--- src/rtl/uart_rx_ctrl.sv ---
// uart_rx_ctrl: config shadowing, frame sequencing and good-byte FIFO for the UART receiver; push -> rd_valid next cycle.
// Consumer backpressure via rd_ready; a full FIFO drops bytes (sticky overflow). UART_RX_CTRL_ERRCNT_EN enables error counters.

module uart_rx_ctrl_fifo #(
    parameter int WIDTH = 8,
    parameter int DEPTH = 8
) (
    input  logic                   CLK,
    input  logic                   RST,
    input  logic                   push_vld,
    input  logic [WIDTH-1:0]       push_dat,
    output logic                   push_rdy,
    output logic                   pop_vld,
    input  logic                   pop_rdy,
    output logic [WIDTH-1:0]       pop_dat,
    output logic [$clog2(DEPTH):0] level
);
    localparam int AW = $clog2(DEPTH);

    logic [WIDTH-1:0] mem_q [DEPTH];
    logic [AW-1:0]    wr_ptr_q;
    logic [AW-1:0]    rd_ptr_q;
    logic [AW:0]      cnt_q;
    logic             full;
    logic             do_push;
    logic             do_pop;

    // A pop frees a slot in the same cycle, so a full FIFO still accepts a push alongside it.
    assign full     = (cnt_q == (AW+1)'(DEPTH));
    assign pop_vld  = (cnt_q != '0);
    assign do_pop   = pop_vld & pop_rdy;
    assign push_rdy = ~full | do_pop;
    assign do_push  = push_vld & push_rdy;
    assign pop_dat  = pop_vld ? mem_q[rd_ptr_q] : '0;
    assign level    = cnt_q;

    always_ff @(posedge CLK) begin
        if (do_push) begin
            mem_q[wr_ptr_q] <= push_dat;
        end
    end

    always_ff @(posedge CLK or posedge RST) begin
        if (RST) begin
            wr_ptr_q <= '0;
            rd_ptr_q <= '0;
            cnt_q    <= '0;
        end else begin
            if (do_push) begin
                wr_ptr_q <= wr_ptr_q + 1'b1;
            end
            if (do_pop) begin
                rd_ptr_q <= rd_ptr_q + 1'b1;
            end
            case ({do_push, do_pop})
                2'b10:   cnt_q <= cnt_q + 1'b1;
                2'b01:   cnt_q <= cnt_q - 1'b1;
                default: cnt_q <= cnt_q;
            endcase
        end
    end
endmodule

module uart_rx_ctrl #(
    parameter int DEPTH     = 8,
    parameter int CNT_W     = 8,
    parameter int RST_PRESC = 8
) (
    input  logic                   CLK,
    input  logic                   RST,
    input  logic                   RX_IN,
    input  logic                   cfg_update,
    input  logic [5:0]             cfg_prescale,
    input  logic                   cfg_parity_en,
    input  logic                   cfg_parity_type,
    output logic                   cfg_pending,
    output logic                   cfg_reject,
    output logic [5:0]             uart_prescale,
    output logic                   uart_parity_en,
    output logic                   uart_parity_type,
    input  logic                   rx_data_valid,
    input  logic [7:0]             rx_p_data,
    input  logic                   rx_parity_error,
    input  logic                   rx_stop_error,
    output logic [7:0]             rd_data,
    output logic                   rd_valid,
    input  logic                   rd_ready,
    output logic [$clog2(DEPTH):0] fifo_level,
    output logic                   overflow,
    input  logic                   err_clear,
    output logic [CNT_W-1:0]       parity_err_cnt,
    output logic [CNT_W-1:0]       stop_err_cnt
);
    typedef enum logic [1:0] {
        ST_IDLE,
        ST_FRAME,
        ST_WAIT_HI
    } state_t;

    state_t     state_q, state_d;
    logic [1:0] rx_sync_q;
    logic       dv_prev_q, pe_prev_q, se_prev_q;
    logic [5:0] shd_presc_q, shd_presc_d;
    logic       shd_pen_q, shd_pen_d;
    logic       shd_ptype_q, shd_ptype_d;
    logic       cfg_pending_q, cfg_pending_d;
    logic       cfg_reject_q, cfg_reject_d;
    logic [5:0] presc_q, presc_d;
    logic       pen_q, pen_d;
    logic       ptype_q, ptype_d;
    logic [9:0] tmo_q, tmo_d;
    logic       overflow_q, overflow_d;

    logic       rx_s;
    logic       dv_edge, pe_edge, se_edge, err_edge;
    logic       cfg_legal;
    logic       push_req;
    logic       push_rdy;

    assign rx_s      = rx_sync_q[1];
    assign dv_edge   = rx_data_valid & ~dv_prev_q;
    assign pe_edge   = rx_parity_error & ~pe_prev_q;
    assign se_edge   = rx_stop_error & ~se_prev_q;
    assign err_edge  = pe_edge | se_edge;
    assign cfg_legal = (cfg_prescale == 6'd4) || (cfg_prescale == 6'd8) ||
                       (cfg_prescale == 6'd16) || (cfg_prescale == 6'd32);

    always_ff @(posedge CLK or posedge RST) begin
        if (RST) begin
            state_q       <= ST_IDLE;
            rx_sync_q     <= 2'b11;
            dv_prev_q     <= 1'b0;
            pe_prev_q     <= 1'b0;
            se_prev_q     <= 1'b0;
            shd_presc_q   <= 6'(RST_PRESC);
            shd_pen_q     <= 1'b0;
            shd_ptype_q   <= 1'b0;
            cfg_pending_q <= 1'b0;
            cfg_reject_q  <= 1'b0;
            presc_q       <= 6'(RST_PRESC);
            pen_q         <= 1'b0;
            ptype_q       <= 1'b0;
            tmo_q         <= '0;
            overflow_q    <= 1'b0;
        end else begin
            state_q       <= state_d;
            rx_sync_q     <= {rx_sync_q[0], RX_IN};
            dv_prev_q     <= rx_data_valid;
            pe_prev_q     <= rx_parity_error;
            se_prev_q     <= rx_stop_error;
            shd_presc_q   <= shd_presc_d;
            shd_pen_q     <= shd_pen_d;
            shd_ptype_q   <= shd_ptype_d;
            cfg_pending_q <= cfg_pending_d;
            cfg_reject_q  <= cfg_reject_d;
            presc_q       <= presc_d;
            pen_q         <= pen_d;
            ptype_q       <= ptype_d;
            tmo_q         <= tmo_d;
            overflow_q    <= overflow_d;
        end
    end

    always_comb begin
        state_d       = state_q;
        shd_presc_d   = shd_presc_q;
        shd_pen_d     = shd_pen_q;
        shd_ptype_d   = shd_ptype_q;
        cfg_pending_d = cfg_pending_q;
        cfg_reject_d  = 1'b0;
        presc_d       = presc_q;
        pen_d         = pen_q;
        ptype_d       = ptype_q;
        tmo_d         = tmo_q;
        push_req      = 1'b0;

        if (cfg_update) begin
            if (cfg_legal) begin
                shd_presc_d   = cfg_prescale;
                shd_pen_d     = cfg_parity_en;
                shd_ptype_d   = cfg_parity_type;
                cfg_pending_d = 1'b1;
            end else begin
                cfg_reject_d  = 1'b1;
            end
        end

        case (state_q)
            ST_IDLE: begin
                // Applying config takes priority so a new frame always starts on settled receiver settings.
                if (cfg_pending_q && !cfg_update) begin
                    presc_d       = shd_presc_q;
                    pen_d         = shd_pen_q;
                    ptype_d       = shd_ptype_q;
                    cfg_pending_d = 1'b0;
                end else if (!rx_s) begin
                    state_d = ST_FRAME;
                    tmo_d   = 10'(presc_q) * 10'd12;
                end
            end
            ST_FRAME: begin
                if (err_edge) begin
                    state_d = ST_WAIT_HI;
                end else if (dv_edge) begin
                    push_req = 1'b1;
                    state_d  = ST_WAIT_HI;
                end else if (tmo_q == '0) begin
                    state_d = ST_WAIT_HI;
                end else begin
                    tmo_d = tmo_q - 1'b1;
                end
            end
            ST_WAIT_HI: begin
                if (rx_s) begin
                    state_d = ST_IDLE;
                end
            end
            default: state_d = ST_IDLE;
        endcase

        // A drop on the clear cycle must survive the clear.
        overflow_d = (overflow_q & ~err_clear) | (push_req & ~push_rdy);
    end

    uart_rx_ctrl_fifo #(
        .WIDTH (8),
        .DEPTH (DEPTH)
    ) u_fifo (
        .CLK      (CLK),
        .RST      (RST),
        .push_vld (push_req),
        .push_dat (rx_p_data),
        .push_rdy (push_rdy),
        .pop_vld  (rd_valid),
        .pop_rdy  (rd_ready),
        .pop_dat  (rd_data),
        .level    (fifo_level)
    );

`ifdef UART_RX_CTRL_ERRCNT_EN
    logic [CNT_W-1:0] pe_cnt_q, se_cnt_q;
    logic             pe_inc, se_inc;

    assign pe_inc = (state_q == ST_FRAME) & pe_edge;
    assign se_inc = (state_q == ST_FRAME) & se_edge;

    function automatic logic [CNT_W-1:0] cnt_next(input logic [CNT_W-1:0] cur,
                                                  input logic inc, input logic clr);
        if (clr) begin
            return inc ? CNT_W'(1) : '0;
        end else if (inc && (cur != '1)) begin
            return cur + 1'b1;
        end
        return cur;
    endfunction

    always_ff @(posedge CLK or posedge RST) begin
        if (RST) begin
            pe_cnt_q <= '0;
            se_cnt_q <= '0;
        end else begin
            pe_cnt_q <= cnt_next(pe_cnt_q, pe_inc, err_clear);
            se_cnt_q <= cnt_next(se_cnt_q, se_inc, err_clear);
        end
    end

    assign parity_err_cnt = pe_cnt_q;
    assign stop_err_cnt   = se_cnt_q;
`else
    assign parity_err_cnt = '0;
    assign stop_err_cnt   = '0;
`endif

    assign cfg_pending      = cfg_pending_q;
    assign cfg_reject       = cfg_reject_q;
    assign uart_prescale    = presc_q;
    assign uart_parity_en   = pen_q;
    assign uart_parity_type = ptype_q;
    assign overflow         = overflow_q;
endmodule

--- config.mk ---
export PLATFORM = ihp-sg13g2
export DESIGN_NAME = uart_rx_ctrl
export DESIGN_NICKNAME = d
export VERILOG_FILES = /design/src/rtl/uart_rx_ctrl.sv
export SDC_FILE = /design/constraint.sdc
export NUM_CORES = 1
export LEC_CHECK = 0
export BUFFER_PORTS_ARGS = -buffer_cell sg13g2_buf_2
export CORE_ASPECT_RATIO = 1.1
export CORE_MARGIN = 18
export CORE_UTILIZATION = 53
export CTS_CLUSTER_SIZE = 5
export DETAILED_ROUTE_END_ITERATION = 7
export GPL_ROUTABILITY_DRIVEN = 0
export GPL_TIMING_DRIVEN = 0
export PLACE_DENSITY = 0.82
export SLEW_MARGIN = 10
export SYNTH_ARGS = -nofsm -noshare
export SYNTH_HDL_FRONTEND = slang
export SYNTH_HIERARCHICAL = 1
export SYNTH_SLANG_ARGS = --single-unit
--- constraint.sdc ---
create_clock -name CLK -period 1.6 [get_ports CLK]
set_clock_uncertainty 0.05 [all_clocks]
set_input_delay 0.24 -clock CLK [delete_from_list [all_inputs] [get_ports CLK]]
set_output_delay 0.24 -clock CLK [all_outputs]
set_load 0.01 [all_outputs]
== After elaboration in Yosys (flattened, before gate mapping) ==
Memories as Yosys holds them, arrays and structs flattened.
Index checks and enable logic that the tools add are counted.

* Register bits after elaboration: 46
* Memory bits (writable): 64
* Input port bits: 25
* Output and inout bits: 40
* Word-level logic and storage cells: 97
* Memories kept: 1

{| class="wikitable"
|+ Memory list
! name !! depth !! width !! rd ports !! clocked after memory_dff !! write ports !! line !! text
|-
| u_fifo.mem_q || 8 || 8 || 1 || 0 || 1 || 20 || <nowiki>logic [WIDTH-1:0] mem_q [DEPTH];</nowiki>
|}

* Add/sub/neg operators: 5
* Multiply operators: 1
* Equal/unequal tests: 16
* Muxes and demuxes: 26
* Bitwise logic cells: 16
* Reduce and logical (&&, ||, !) cells: 14

{| class="wikitable"
|+ Operators by type and width
! cell !! number
|-
| $mux 10 || 5
|-
| $pmux 10 s2 || 1
|-
| $mux 2 || 6
|-
| $ne 2x2->1 const B || 6
|-
| $mux 1 || 11
|-
| $logic_not 10->1 || 1
|-
| $sub 10x1->10 const B || 1
|-
| $mul 6x2->8 const B || 1
|-
| $mux 8 || 1
|-
| $pmux 4 s2 || 1
|-
| $and 1x1->1 || 7
|-
| $add 3x1->3 const B || 2
|-
| $eq 6x3->1 const B || 1
|-
| $eq 6x4->1 const B || 1
|-
| $eq 6x5->1 const B || 1
|-
| $eq 6x6->1 const B || 1
|-
| $not 1->1 || 6
|-
| $pmux 2 s3 || 1
|-
| $reduce_and 6->1 || 1
|-
| $add 4x1->4 const B || 1
|-
| $eq 2x1->1 const B || 2
|-
| $eq 2x2->1 const B || 2
|-
| $eq 4x4->1 const B || 1
|-
| $ne 4x4->1 const B || 1
|-
| other kinds (10) || 16
|}

== Logic depth before layout (Yosys ltp) ==
Gate-level depths: netlist of the first run.

* Depth after elaboration: 8
* Mapped depth: 9
* Mapped depth without buffers: 7

== By module ==
The synthesis of the first run kept the hierarchy.

{| class="wikitable"
|+ By module, submodules not included
! module !! times used !! cells an instance !! area an instance (um^2) !! seq. area each (um^2)
|-
| uart_rx_ctrl_fifo || 1 || 293 || 6566.3 || 3625.2
|-
| uart_rx_ctrl || 1 || 190 || 3351.0 || 1763.6
|}

== Worst setup path after synthesis of the first run ==
OpenSTA, ideal clock, no wires.

* Path type: register to register
* Start point: register state_q[0]
* End point: memory u_fifo.mem_q[0][0]
* Library setup time: 0.122 ns
* Data arrival time: 1.428 ns
* Required time: 1.428 ns
* Slack: 0.000 ns
* Stages on the path, launching flop included: 9
* Buffers on the path: 2
* Clock period less this slack: 1.600 ns
* Cell sequence: dfrbpq_1 -> nor2b_1 -> buf_2 -> nand3_1 -> nor2_1 -> buf_2 -> nand2b_1 -> nor4_2 -> mux2_1

* Cells in the longest elaborated chain, start to end: 5

{| class="wikitable"
|+ Ends and longest elaborated chain
! what !! line !! text
|-
| from (decl) || 100 || <nowiki>state_t state_q, state_d;</nowiki>
|-
| from (signal assigned) || 146 || <nowiki>state_q <= state_d;</nowiki>
|-
| $eq 2x1->1 || 188 || <nowiki>case (state_q)</nowiki>
|-
| $mux 1 || 188 ||
|-
| named net push_req || 117 || <nowiki>logic push_req;</nowiki>
|-
| $and 1x1->1 || 33 || <nowiki>assign do_push = push_vld & push_rdy;</nowiki>
|-
| $mux 1 || 38 || <nowiki>if (do_push) begin</nowiki>
|-
| $mux 1 (not written as such) || 39 || <nowiki>mem_q[wr_ptr_q] <= push_dat;</nowiki>
|-
| to (decl) || 20 ||
|}

The timed path passes the listed nets, and every way through them passes these cells.

== Worst setup path after layout of the first run ==
* Start point: register u_fifo.rd_ptr_q[0]
* End point: output port rd_data[0]

* Cells in the longest elaborated chain, start to end: 2

{| class="wikitable"
|+ Ends and longest elaborated chain
! what !! line !! text
|-
| from (decl) || 22 || <nowiki>logic [AW-1:0] rd_ptr_q;</nowiki>
|-
| from (signal assigned) || 53 || <nowiki>rd_ptr_q <= rd_ptr_q + 1'b1;</nowiki>
|-
| $mem_v2 8x8 || n/a ||
|-
| $mux 8 || 34 || <nowiki>assign pop_dat = pop_vld ? mem_q[rd_ptr_q] : '0;</nowiki>
|-
| to (decl) || 85 || <nowiki>output logic [7:0] rd_data,</nowiki>
|}

No other way between the ends.

==> results of run 1 <==
[logic make-up (layout without fill, tap and decap cells)]
kind of cell           count (synthesis)  in the layout  share of synthesized area [%]
AO/OA/AOI/OAI                         78             78                           7.57
XOR/XNOR                              12             12                           1.76
buffers and inverters                 57            175                           4.65
flip-flops                           110            110                           54.3
multiplexers                          90             90                           18.1
other                                  2             80                          0.146
AND/OR/NAND/NOR                      134            134                           13.5
[power by group]
group          internal, uW  switching [uW]
registers              4770             344
clock network          1500             764
logic                  1770            1520
[timing repair]
action,in CTS,in global routing
hold buffers,4,0
gates resized for setup,41,19
setup buffers,11,11
endpoints found under the hold margin,4,0
endpoints found under the setup margin,79,79
pin swaps,9,17
[layout make-up]
class                           instances  area [sq um]  area share (%)
Buffer                                 35           441            3.51
Clock buffer                           17           749            5.96
Clock inverter                          2          10.9          0.0866
Inverter                               21           114           0.909
Multi-Input combinational cell        314          4080            32.4
Sequential cell                       110          5390            42.9
Tie cell                               80           581            4.62
Timing Repair Buffer                  100          1210            9.61
[layout by cell type (no fill, tap or decap), types with 10 or more instances in the layout]
| cell | synthesis | layout |
|---|---|---|
| dfrbpq_1 | 110 | 107 |
| mux2_1 | 82 | 82 |
| tiehi | 1 | 64 |
| buf_2 | 4 | 57 |
| o21ai_1 | 52 | 52 |
| buf_1 | 28 | 46 |
| nand2b_1 | 43 | 43 |
| inv_1 | 21 | 23 |
| buf_16 | 1 | 21 |
| buf_8 | 2 | 20 |
| tielo | 1 | 16 |
| nor2_1 | 21 | 15 |
| nand2_1 | 15 | 15 |
| a21oi_1 | 12 | 12 |
| xnor2_1 | 10 | 10 |
| nor4_2 | 10 | 10 |
[through the flow]
stage	setup TNS, ns	std cells	setup WS (ns)	util (%)	total power [uW]
3_3_place_gp	-23.90	609	-0.454	60.0	7640
4_1_cts	0	669	0.00146	67.9	10400
5_1_grt	-0.216	679	-0.0598	69.1	11100
6_report	0	679	0.0299	69.1	10700
3_5_place_dp	-30.48	635	-0.542	61.1	7870
2_1_floorplan	0	561	0.000245	-	6990
[flip-flops by register name (all words and copies together), names as in the netlist]
register	count
cfg_pending	1
cfg_reject	1
dv_prev_q	1
overflow	1
pe_prev_q	1
rx_sync_q	2
se_prev_q	1
shd_pen_q	1
shd_presc_q	6
shd_ptype_q	1
state_q	2
tmo_q	10
u_fifo/level	4
u_fifo/mem_q	64
u_fifo/rd_ptr_q	3
u_fifo/wr_ptr_q	3
uart_parity_en	1
uart_parity_type	1
uart_prescale	6
[worst min-delay path by stage]
stage | slack [ns] | end | cells past startpoint
floorplan | 0.13 | rx_sync_q[1]$_DFF_PP1_ | 0
global placement | 0.14 | rx_sync_q[1]$_DFF_PP1_ | 0
detailed placement | 0.14 | rx_sync_q[1]$_DFF_PP1_ | 0
CTS | 0.05 | u_fifo/level[0]$_DFFE_PP0P_ | 2
global route | 0.04 | u_fifo/level[0]$_DFFE_PP0P_ | 2
finish | 0.07 | u_fifo/level[0]$_DFFE_PP0P_ | 2
[cell usage after synthesis]
master      n  area (sq um)
mux4_1      8           305
or3_1       1          12.7
nor2_1     21           152
nor2b_2     1          12.7
buf_8       2          47.2
a221oi_1    2          29.0
nor4_2     10           218
and3_1      3          38.1
buf_1      28           203
nand4_1     6          65.3
and2_1      5          45.4
xor2_1      2          29.0
nand2_1    15           109
and4_1      1          14.5
buf_2       4          36.3
nor3_1      5          45.4
tielo       1          7.26
nand3_1     6          54.4
nand2b_1   43           390
nor4_1      3          32.7
or2_1       1          9.07
nand2_2     2          21.8
a21o_1      6          76.2
inv_1      21           114
buf_4       1          14.5
mux2_1     82          1490
xnor2_1    10           145
nand3b_1    1          12.7
tiehi       1          7.26
a21oi_1    12           109
o21ai_1    52           472
buf_16      1          45.4
or4_1       2          29.0
a22oi_1     6          65.1
dfrbpq_1  110          5390
nor2b_1     8          72.6
[metal layers]
layer   GRT usage, %  part of all wire [%]  vias up
Metal3          11.7                    39      152
Metal5             0                     0        -
Metal4             0                   4.7        0
Metal1             -                     -     2093
Metal2          24.9                    56     1850
==> metrics.md, run 1 <==
| Metric | Value |
|---|---|
| Remaining global-route overflow | `0` |
| Static Leak | `0.456 uW` |
| Buffers added on ports | `48` |
| Startpoint class of the critical path | `flip-flop` |
| Global-route wire length before repair | `28.8 mm` |
| CP Data Arrival Time | `1.28 ns` |
| Worst reg2reg endpoint | `u_fifo/mem_q[0][4]$_DFFE_PP_` |
| Avg WL per Cell | `27.8 um` |
| Core area | `0.0182 sq mm` |
| Kind of critical path | `flip-flop to output port` |
| CTS buffer count | `17` |
| RR Startpoint | `state_q[0]$_DFFE_PP0P_` |
| Chip width | `166 um` |
| Top delay family on crit path | `buffers and inverters` |
| Drt initial violations | `286` |
| Fillers | `775` |
| Longest Clk Path Bufs | `2` |
| Worst-path cell chain | `buf_1 -> buf_8 -> mux4_1 -> nor2_2 -> buf_2` |
| Clk slew on worst S/H paths | `0.03 ns` |
| Worst-skew pair later-pin latency | `0.30 ns` |
| Final setup viols | `0` |
| Starting Density | `54.5%` |
| Die Y | `179 um` |
| Clock Root Buffer | `buf_8` |
| CTS tree | `built` |
| Post-DP HPWL | `13.1 mm` |
| CP endpoint | `rd_data[0]` |
| Via count | `4095` |
| # nets final | `704` |
| CP Buf/Inv Count | `3` |
| R2R Setup Slk | `0.07 ns` |
| Share of layout cells above drive strength 1 | `18.4%` |
| Worst hold start | `rd_ready` |
| Crit path from | `u_fifo/rd_ptr_q[0]$_DFFE_PP0P_` |
| Register bit count reported by yosys | `110` |
| Metal2 WL | `10.6 mm` |
| Yosys cell types | `36` |
| Failing checks | `max-fanout violations` |
| Slowest stage delay, CP | `0.26 ns` |
| RSZ-0062 raised after global routing | `true` |
| Worst-path fanout max | `8` |
| Tap Cells | `0` |
| Final instance area | `0.0126 sq mm` |
| Via/cell ratio | `6.03` |
| Cell Rows | `37` |
| Mean Syn Cell Area | `20.5 sq um` |
| Max-fanout violation count | `1` |
| Worst vdd ir | `9.29 mV` |
| Worst slew pin tran | `0.389 ns` |
| Max cap viols | `0` |
| Slew Viols, Final | `0` |
| Metal3 WL | `7.38 mm` |
| Yosys warns | `4` |
| DRT Wirelength | `18.9 mm` |
| Synth Cell Area | `0.00992 sq mm` |
| Hold Path Class | `input pin to flip-flop` |
| Tmin final | `1.57 ns` |
| Drt first pass iters | `4` |
| Ant. Diodes | `0` |
| Post-DP Area | `0.0111 sq mm` |
| # DRC | `0` |
| PwrDens | `848 mW/mm^2` |
| Slowest-stage cell, CP | `mux4_1` |
| Fin. Hold Viols | `0` |
| Max frequency | `637 MHz` |
| Crit path required time | `1.31 ns` |
| Crit path depth | `5` |
| Total track usage | `8.66%` |
| Status | `finished, violations left` |
| Crit end category | `output port` |
| Tcrit/Tclk final | `98.1%` |
| WHS | `0.0662 ns` |
| WL Metal4 | `883 um` |
| H-Tree Depth | `4` |
| Register area share after synthesis | `54.3%` |
| IO Count | `65` |
| Synth Instances | `483` |
| CTS sink count | `110` |
| R2R depth | `10` |
| Vias in the first global route | `4178` |
| Initial antenna violation count | `0` |
| Routed Antenna Nets | `0` |
| Largest net degree at the start of global routing | `17` |
| Slew HR | `84.5%` |
| Die area | `0.0299 sq mm` |
| Area growth, synth to finish | `26.8%` |
(Power assumes the default switching activity.)
==> inputs of run 2 (changes only) <==
CTS_CLUSTER_DIAMETER = 200   (was default)
MAX_ROUTING_LAYER = Metal4   (was default)
SKIP_CTS_REPAIR_TIMING = 1   (was default)
==> run 2 against run 1 <==
The flow still finishes with violations (max-fanout violations). Via count down 0.73%. Maximum frequency shrank 0.88%. Register-to-register slack better by 0.02 ns. Wire length decreased by 0.51%.
==> metrics.md, run 2 (synthesized netlist as in run 1, its figures left out) <==
| Metric | Value |
|---|---|
| Chip width | `166 um` |
| Via/cell ratio | `6.02` |
| Cell seen most often among critical-path stages | `buf_16` |
| Tmin final | `1.58 ns` |
| H-Tree Depth | `4` |
| Routed Antenna Nets | `0` |
| Global-route wire length before repair | `27.8 mm` |
| Worst-path fanout max | `8` |
| Dpl cells | `635` |
| Worst vdd ir | `18.6 mV` |
| Cell Rows | `37` |
| Largest registers | `u_fifo/mem_q: 64 flops, tmo_q: 10 flops` |
| Startpoint class of the critical path | `flip-flop` |
| RSZ-0062 raised after global routing | `true` |
| Max cap viols | `0` |
| Commonest non-fill, non-tap cell in the layout | `dfrbpq_1` |
| # nets final | `700` |
| Slew Viols, Final | `0` |
| Fillers | `781` |
| Crit path required time | `1.31 ns` |
| Largest register by flop count | `u_fifo/mem_q` |
| Area growth, synth to finish | `26.3%` |
| Post-DP Area | `0.0111 sq mm` |
| Max-fanout violation count | `1` |
| Largest net degree at the start of global routing | `17` |
| Core area | `0.0182 sq mm` |
| R2R depth | `8` |
| Drt initial violations | `285` |
| Max frequency | `631 MHz` |
| RR Startpoint | `u_fifo/level[2]$_DFFE_PP0P_` |
| Status | `finished, violations left` |
| Via count | `4065` |
| Die area | `0.0299 sq mm` |
| Kind of critical path | `flip-flop to output port` |
| Most frequent cells in the layout | `108 x dfrbpq_1, 82 x mux2_1, 64 x tiehi` |
| Static Leak | `0.457 uW` |
| DRT Wirelength | `18.8 mm` |
| Hold Path Class | `input pin to flip-flop` |
| Tcrit/Tclk final | `99.0%` |
| Die Y | `179 um` |
| CTS sink count | `110` |
| Number of flip-flops under the largest register name | `64` |
| Initial antenna violation count | `0` |
| Buffers added on ports | `48` |
| PwrDens | `849 mW/mm^2` |
| Worst hold start | `rd_ready` |
| Total track usage | `11.7%` |
| Hold EP | `u_fifo/level[0]$_DFFE_PP0P_` |
| Crit end category | `output port` |
| Failing checks | `max-fanout violations` |
| Starting Density | `54.5%` |
| Worst slew pin tran | `0.392 ns` |
| Share of layout cells above drive strength 1 | `18.1%` |
| Remaining global-route overflow | `0` |
| Crit path from | `u_fifo/rd_ptr_q[1]$_DFFE_PP0P_` |
| Slowest-stage cell, CP | `mux4_1` |
| Worst-path cell chain | `buf_8 -> buf_16 -> buf_4 -> buf_16 -> o21ai_1 -> mux4_1 -> nor2_2 -> buf_2` |
| Longest Clk Path Bufs | `2` |
| Slew HR | `84.3%` |
| Worst reg2reg endpoint | `u_fifo/mem_q[3][7]$_DFFE_PP_` |
| Vias in the first global route | `4114` |
| Clock Root Buffer | `buf_8` |
| Final instance area | `0.0125 sq mm` |
| WHS | `0.0685 ns` |
| CP Data Arrival Time | `1.29 ns` |
| CTS tree | `built` |
| Worst-skew pair later-pin latency | `0.30 ns` |
| Post-DP HPWL | `13.1 mm` |
| R2R Setup Slk | `0.09 ns` |
| Avg WL per Cell | `27.8 um` |
| Ant. Diodes | `0` |
| Hold path depth | `2` |
| Final setup viols | `0` |
| Clk slew on worst S/H paths | `0.03 ns` |
| Tap Cells | `0` |
| IO Count | `65` |
| Slowest stage delay, CP | `0.23 ns` |
| Final std cells w/o fill | `675` |
| Setup_tns | `0 ns` |
| Fin. Hold Viols | `0` |
| CTS buffer count | `17` |
| Pwr Total | `10600 uW` |
| # DRC | `0` |
| Drt first pass iters | `4` |
## run 2: cell types whose count changed in the layout (fill, tap and decap cells not counted), sizes merged
cell	previous run	this run
buf	148	144
## run 2: routing by layer
metal | GRT usage [%] | routed length (um) | vias up
Metal5 | - | 0 | -
Metal4 | 0 | 883 | 0
Metal3 | 11.7 | 7440 | 134
Metal2 | 23.3 | 10400 | 1845
Metal1 | - | - | 2086
## run 2: stage by stage
stage,utilization [%],setup WS [ns]
CTS,65.2,-0.567
detailed placement,61.1,-0.542
global route,68.8,-0.0543
floorplan,-,0.000245
global placement,60.0,-0.454
finish,68.8,0.0160
## run 2: worst max-delay path by stage
| stage | depth (start not counted) | end |
|---|---|---|
| 5_1_grt | 8 | rd_data[2] |
| 4_1_cts | 9 | u_fifo/mem_q[4][6]$_DFFE_PP_ |
| 3_3_place_gp | 8 | u_fifo/mem_q[4][5]$_DFFE_PP_ |
| 3_5_place_dp | 9 | u_fifo/mem_q[4][6]$_DFFE_PP_ |
| 2_1_floorplan | 8 | u_fifo/mem_q[0][0]$_DFFE_PP_ |
| 6_report | 8 | rd_data[2] |
## run 2: area by class of cell
| class | instances | area (sq um) | share of cell area, % |
|---|---|---|---|
| Timing Repair Buffer | 96 | 1180 | 9.39 |
| Buffer | 35 | 414 | 3.30 |
| Clock inverter | 2 | 10.9 | 0.0869 |
| Sequential cell | 110 | 5390 | 43.1 |
| Clock buffer | 17 | 749 | 5.98 |
| Multi-Input combinational cell | 314 | 4080 | 32.6 |
| Inverter | 21 | 114 | 0.913 |
| Tie cell | 80 | 581 | 4.64 |
## run 2: power breakdown
group / switching (uW) / internal, uW
Sequential: 342 / 4770
Clock: 767 / 1500
Combinational: 1510 / 1750
Total: 2620 / 8020
## run 2: worst max-delay path, delay by kind of cell (launching register included)
| family | cells | cell delay [ns] |
|---|---|---|
| buffers and inverters | 5 | 0.43 |
| multiplexers | 1 | 0.23 |
| flip-flops | 1 | 0.20 |
| AO/OA/AOI/OAI | 1 | 0.08 |
| AND/OR/NAND/NOR | 1 | 0.06 |
==> inputs of run 3 (changes only) <==
CORE_UTILIZATION = 30   (was 53)
PLACE_DENSITY = 0.53   (was 0.82)
==> run 3 against run 2 <==
The run still ends with max-fanout violations unresolved. Power grew 0.56%. Via count shrank 2.8%. Final area grew 0.55%. Setup slack gained 0.022 ns. Critical endpoint is now u_fifo/mem_q[5][1]$_DFFE_PP_. Largest power group unchanged.
==> metrics.md, run 3 (synthesized netlist as in run 1, its figures left out) <==
| Metric | Value |
|---|---|
| Crit end category | `flip-flop` |
| Via/cell ratio | `5.84` |
| Routed Antenna Nets | `0` |
| Static Leak | `1.34 uW` |
| Starting Density | `30.4%` |
| Worst-skew pair later-pin latency | `0.31 ns` |
| Slew HR | `84.8%` |
| CTS sink count | `110` |
| Post-layout util | `38.6%` |
| Worst reg2reg endpoint | `u_fifo/mem_q[5][1]$_DFFE_PP_` |
| Post-DP HPWL | `13.9 mm` |
| Hold EP | `u_fifo/level[0]$_DFFE_PP0P_` |
| Slowest-stage cell, CP | `nor4_2` |
| Remaining global-route overflow | `0` |
| Largest register by flop count | `u_fifo/mem_q` |
| PwrDens | `849 mW/mm^2` |
| Slowest stage delay, CP | `0.22 ns` |
| RSZ-0062 raised after global routing | `true` |
| Longest Clk Path Bufs | `2` |
| Kind of critical path | `flip-flop to flip-flop` |
| # nets final | `701` |
| Buffers added on ports | `48` |
| Worst vdd ir | `18.8 mV` |
| R2R depth | `9` |
| Share of layout cells above drive strength 1 | `18.3%` |
| Startpoint class of the critical path | `flip-flop` |
| Core area | `0.0327 sq mm` |
| Dpl cells | `635` |
| R2R Setup Slk | `0.04 ns` |
| Tap Cells | `0` |
| Initial antenna violation count | `0` |
| Drt first pass iters | `4` |
| Worst slew pin tran | `0.380 ns` |
| CTS buffer count | `17` |
| IO Count | `65` |
| # DRC | `0` |
| Die area | `0.0475 sq mm` |
| Tcrit/Tclk final | `97.6%` |
| DRT Wirelength | `19.1 mm` |
| CTS tree | `built` |
| Most frequent cells in the layout | `108 x dfrbpq_1, 82 x mux2_1, 64 x tiehi` |
| CP Data Arrival Time | `1.70 ns` |
| Hold Path Class | `input pin to flip-flop` |
| RR Startpoint | `state_q[0]$_DFFE_PP0P_` |
| Largest net degree at the start of global routing | `17` |
| Via count | `3950` |
| Vias in the first global route | `4159` |
| Final std cells w/o fill | `676` |
| Chip width | `209 um` |
| Failing checks | `max-fanout violations` |
| H-Tree Depth | `4` |
| Die Y | `227 um` |
| Final setup viols | `0` |
| Clk slew on worst S/H paths | `0.03 ns` |
| Fin. Hold Viols | `0` |
| Number of flip-flops under the largest register name | `64` |
| Avg WL per Cell | `28.2 um` |
| Commonest non-fill, non-tap cell in the layout | `dfrbpq_1` |
| Max frequency | `640 MHz` |
| Clock Root Buffer | `buf_8` |
| Status | `finished, violations left` |
| Area growth, synth to finish | `26.9%` |
| Worst-path fanout max | `8` |
| Largest registers | `u_fifo/mem_q: 64 flops, tmo_q: 10 flops` |
| Drt initial violations | `164` |
| Max-fanout violation count | `1` |
| Cell Rows | `50` |
| Fillers | `2004` |
| Max cap viols | `0` |
| Worst-path cell chain | `nor2b_2 -> buf_2 -> nand3_1 -> nor2_2 -> buf_8 -> nand2_2 -> nor4_2 -> buf_8 -> mux2_1` |
| Global-route wire length before repair | `29.0 mm` |
| Ant. Diodes | `0` |
| Crit path required time | `1.74 ns` |
| Hold path depth | `2` |
| Total track usage | `7.57%` |
| Cell seen most often among critical-path stages | `buf_8` |
| Slew Viols, Final | `0` |
| Tmin final | `1.56 ns` |
| Worst hold start | `rd_ready` |
## run 3: changes by cell type in the layout (fill, tap and decap cells not counted)
cell,before,now
buf_8,15,17
buf_16,22,23
buf_2,56,55
nor2_2,6,8
buf_1,45,46
buf_4,6,4
nor2_1,15,13
## run 3: where the power goes
part	switching (uW)	internal, uW
registers	322	4770
logic	1510	1810
clock network	782	1500
total	2610	8080
## run 3: cell type report
class	count	area, sq um	share of cell area (%)
tie cells	80	581	4.61
plain buffers	35	441	3.50
clock buffers	17	749	5.95
flip-flops and latches	110	5390	42.8
inverters	21	114	0.908
repair buffers	97	1210	9.61
multi-input cells	314	4090	32.5
clock inverters	2	10.9	0.0865
## run 3: worst max path at each step
stage | cells after the start | to | slack (ns) | start
floorplan | 8 | u_fifo/mem_q[0][0]$_DFFE_PP_ | 0.0002 | state_q[0]$_DFFE_PP0P_
global placement | 8 | u_fifo/mem_q[6][5]$_DFFE_PP_ | -0.60 | state_q[0]$_DFFE_PP0P_
detailed placement | 9 | u_fifo/mem_q[6][5]$_DFFE_PP_ | -0.72 | state_q[0]$_DFFE_PP0P_
CTS | 9 | u_fifo/mem_q[6][0]$_DFFE_PP_ | -0.74 | state_q[0]$_DFFE_PP0P_
global route | 9 | rd_data[6] | -0.07 | u_fifo/rd_ptr_q[1]$_DFFE_PP0P_
finish | 9 | u_fifo/mem_q[5][1]$_DFFE_PP_ | 0.04 | state_q[0]$_DFFE_PP0P_
## run 3: per-stage QoR
step | total power [uW] | hold slack, ns | setup WS [ns] | area, sq um | setup TNS, ns
2_1_floorplan | 6990 | 0.134 | 0.000245 | 10500 | 0
3_3_place_gp | 7740 | 0.136 | -0.602 | 10900 | -35.19
3_5_place_dp | 7910 | 0.139 | -0.719 | 11100 | -41.90
4_1_cts | 10200 | -0.0256 | -0.739 | 11900 | -45.86
5_1_grt | 11200 | 0.0158 | -0.0699 | 12600 | -0.992
6_report | 10700 | 0.0569 | 0.0378 | 12600 | 0
## run 3: worst max-delay path, delay by kind of cell (launching register included)
kind	cells	cell delay [ns]
multiplexers	1	0.17
buffers and inverters	3	0.37
AND/OR/NAND/NOR	5	0.68
flip-flops	1	0.18
## run 3: metal layers
metal / part of all wire [%] / global-route usage [%] / routed length [um]
Metal5: 0 / - / 0
Metal3: 43 / 8.51 / 8260
Metal2: 55 / 13.9 / 10500
Metal4: 1.5 / 0 / 289
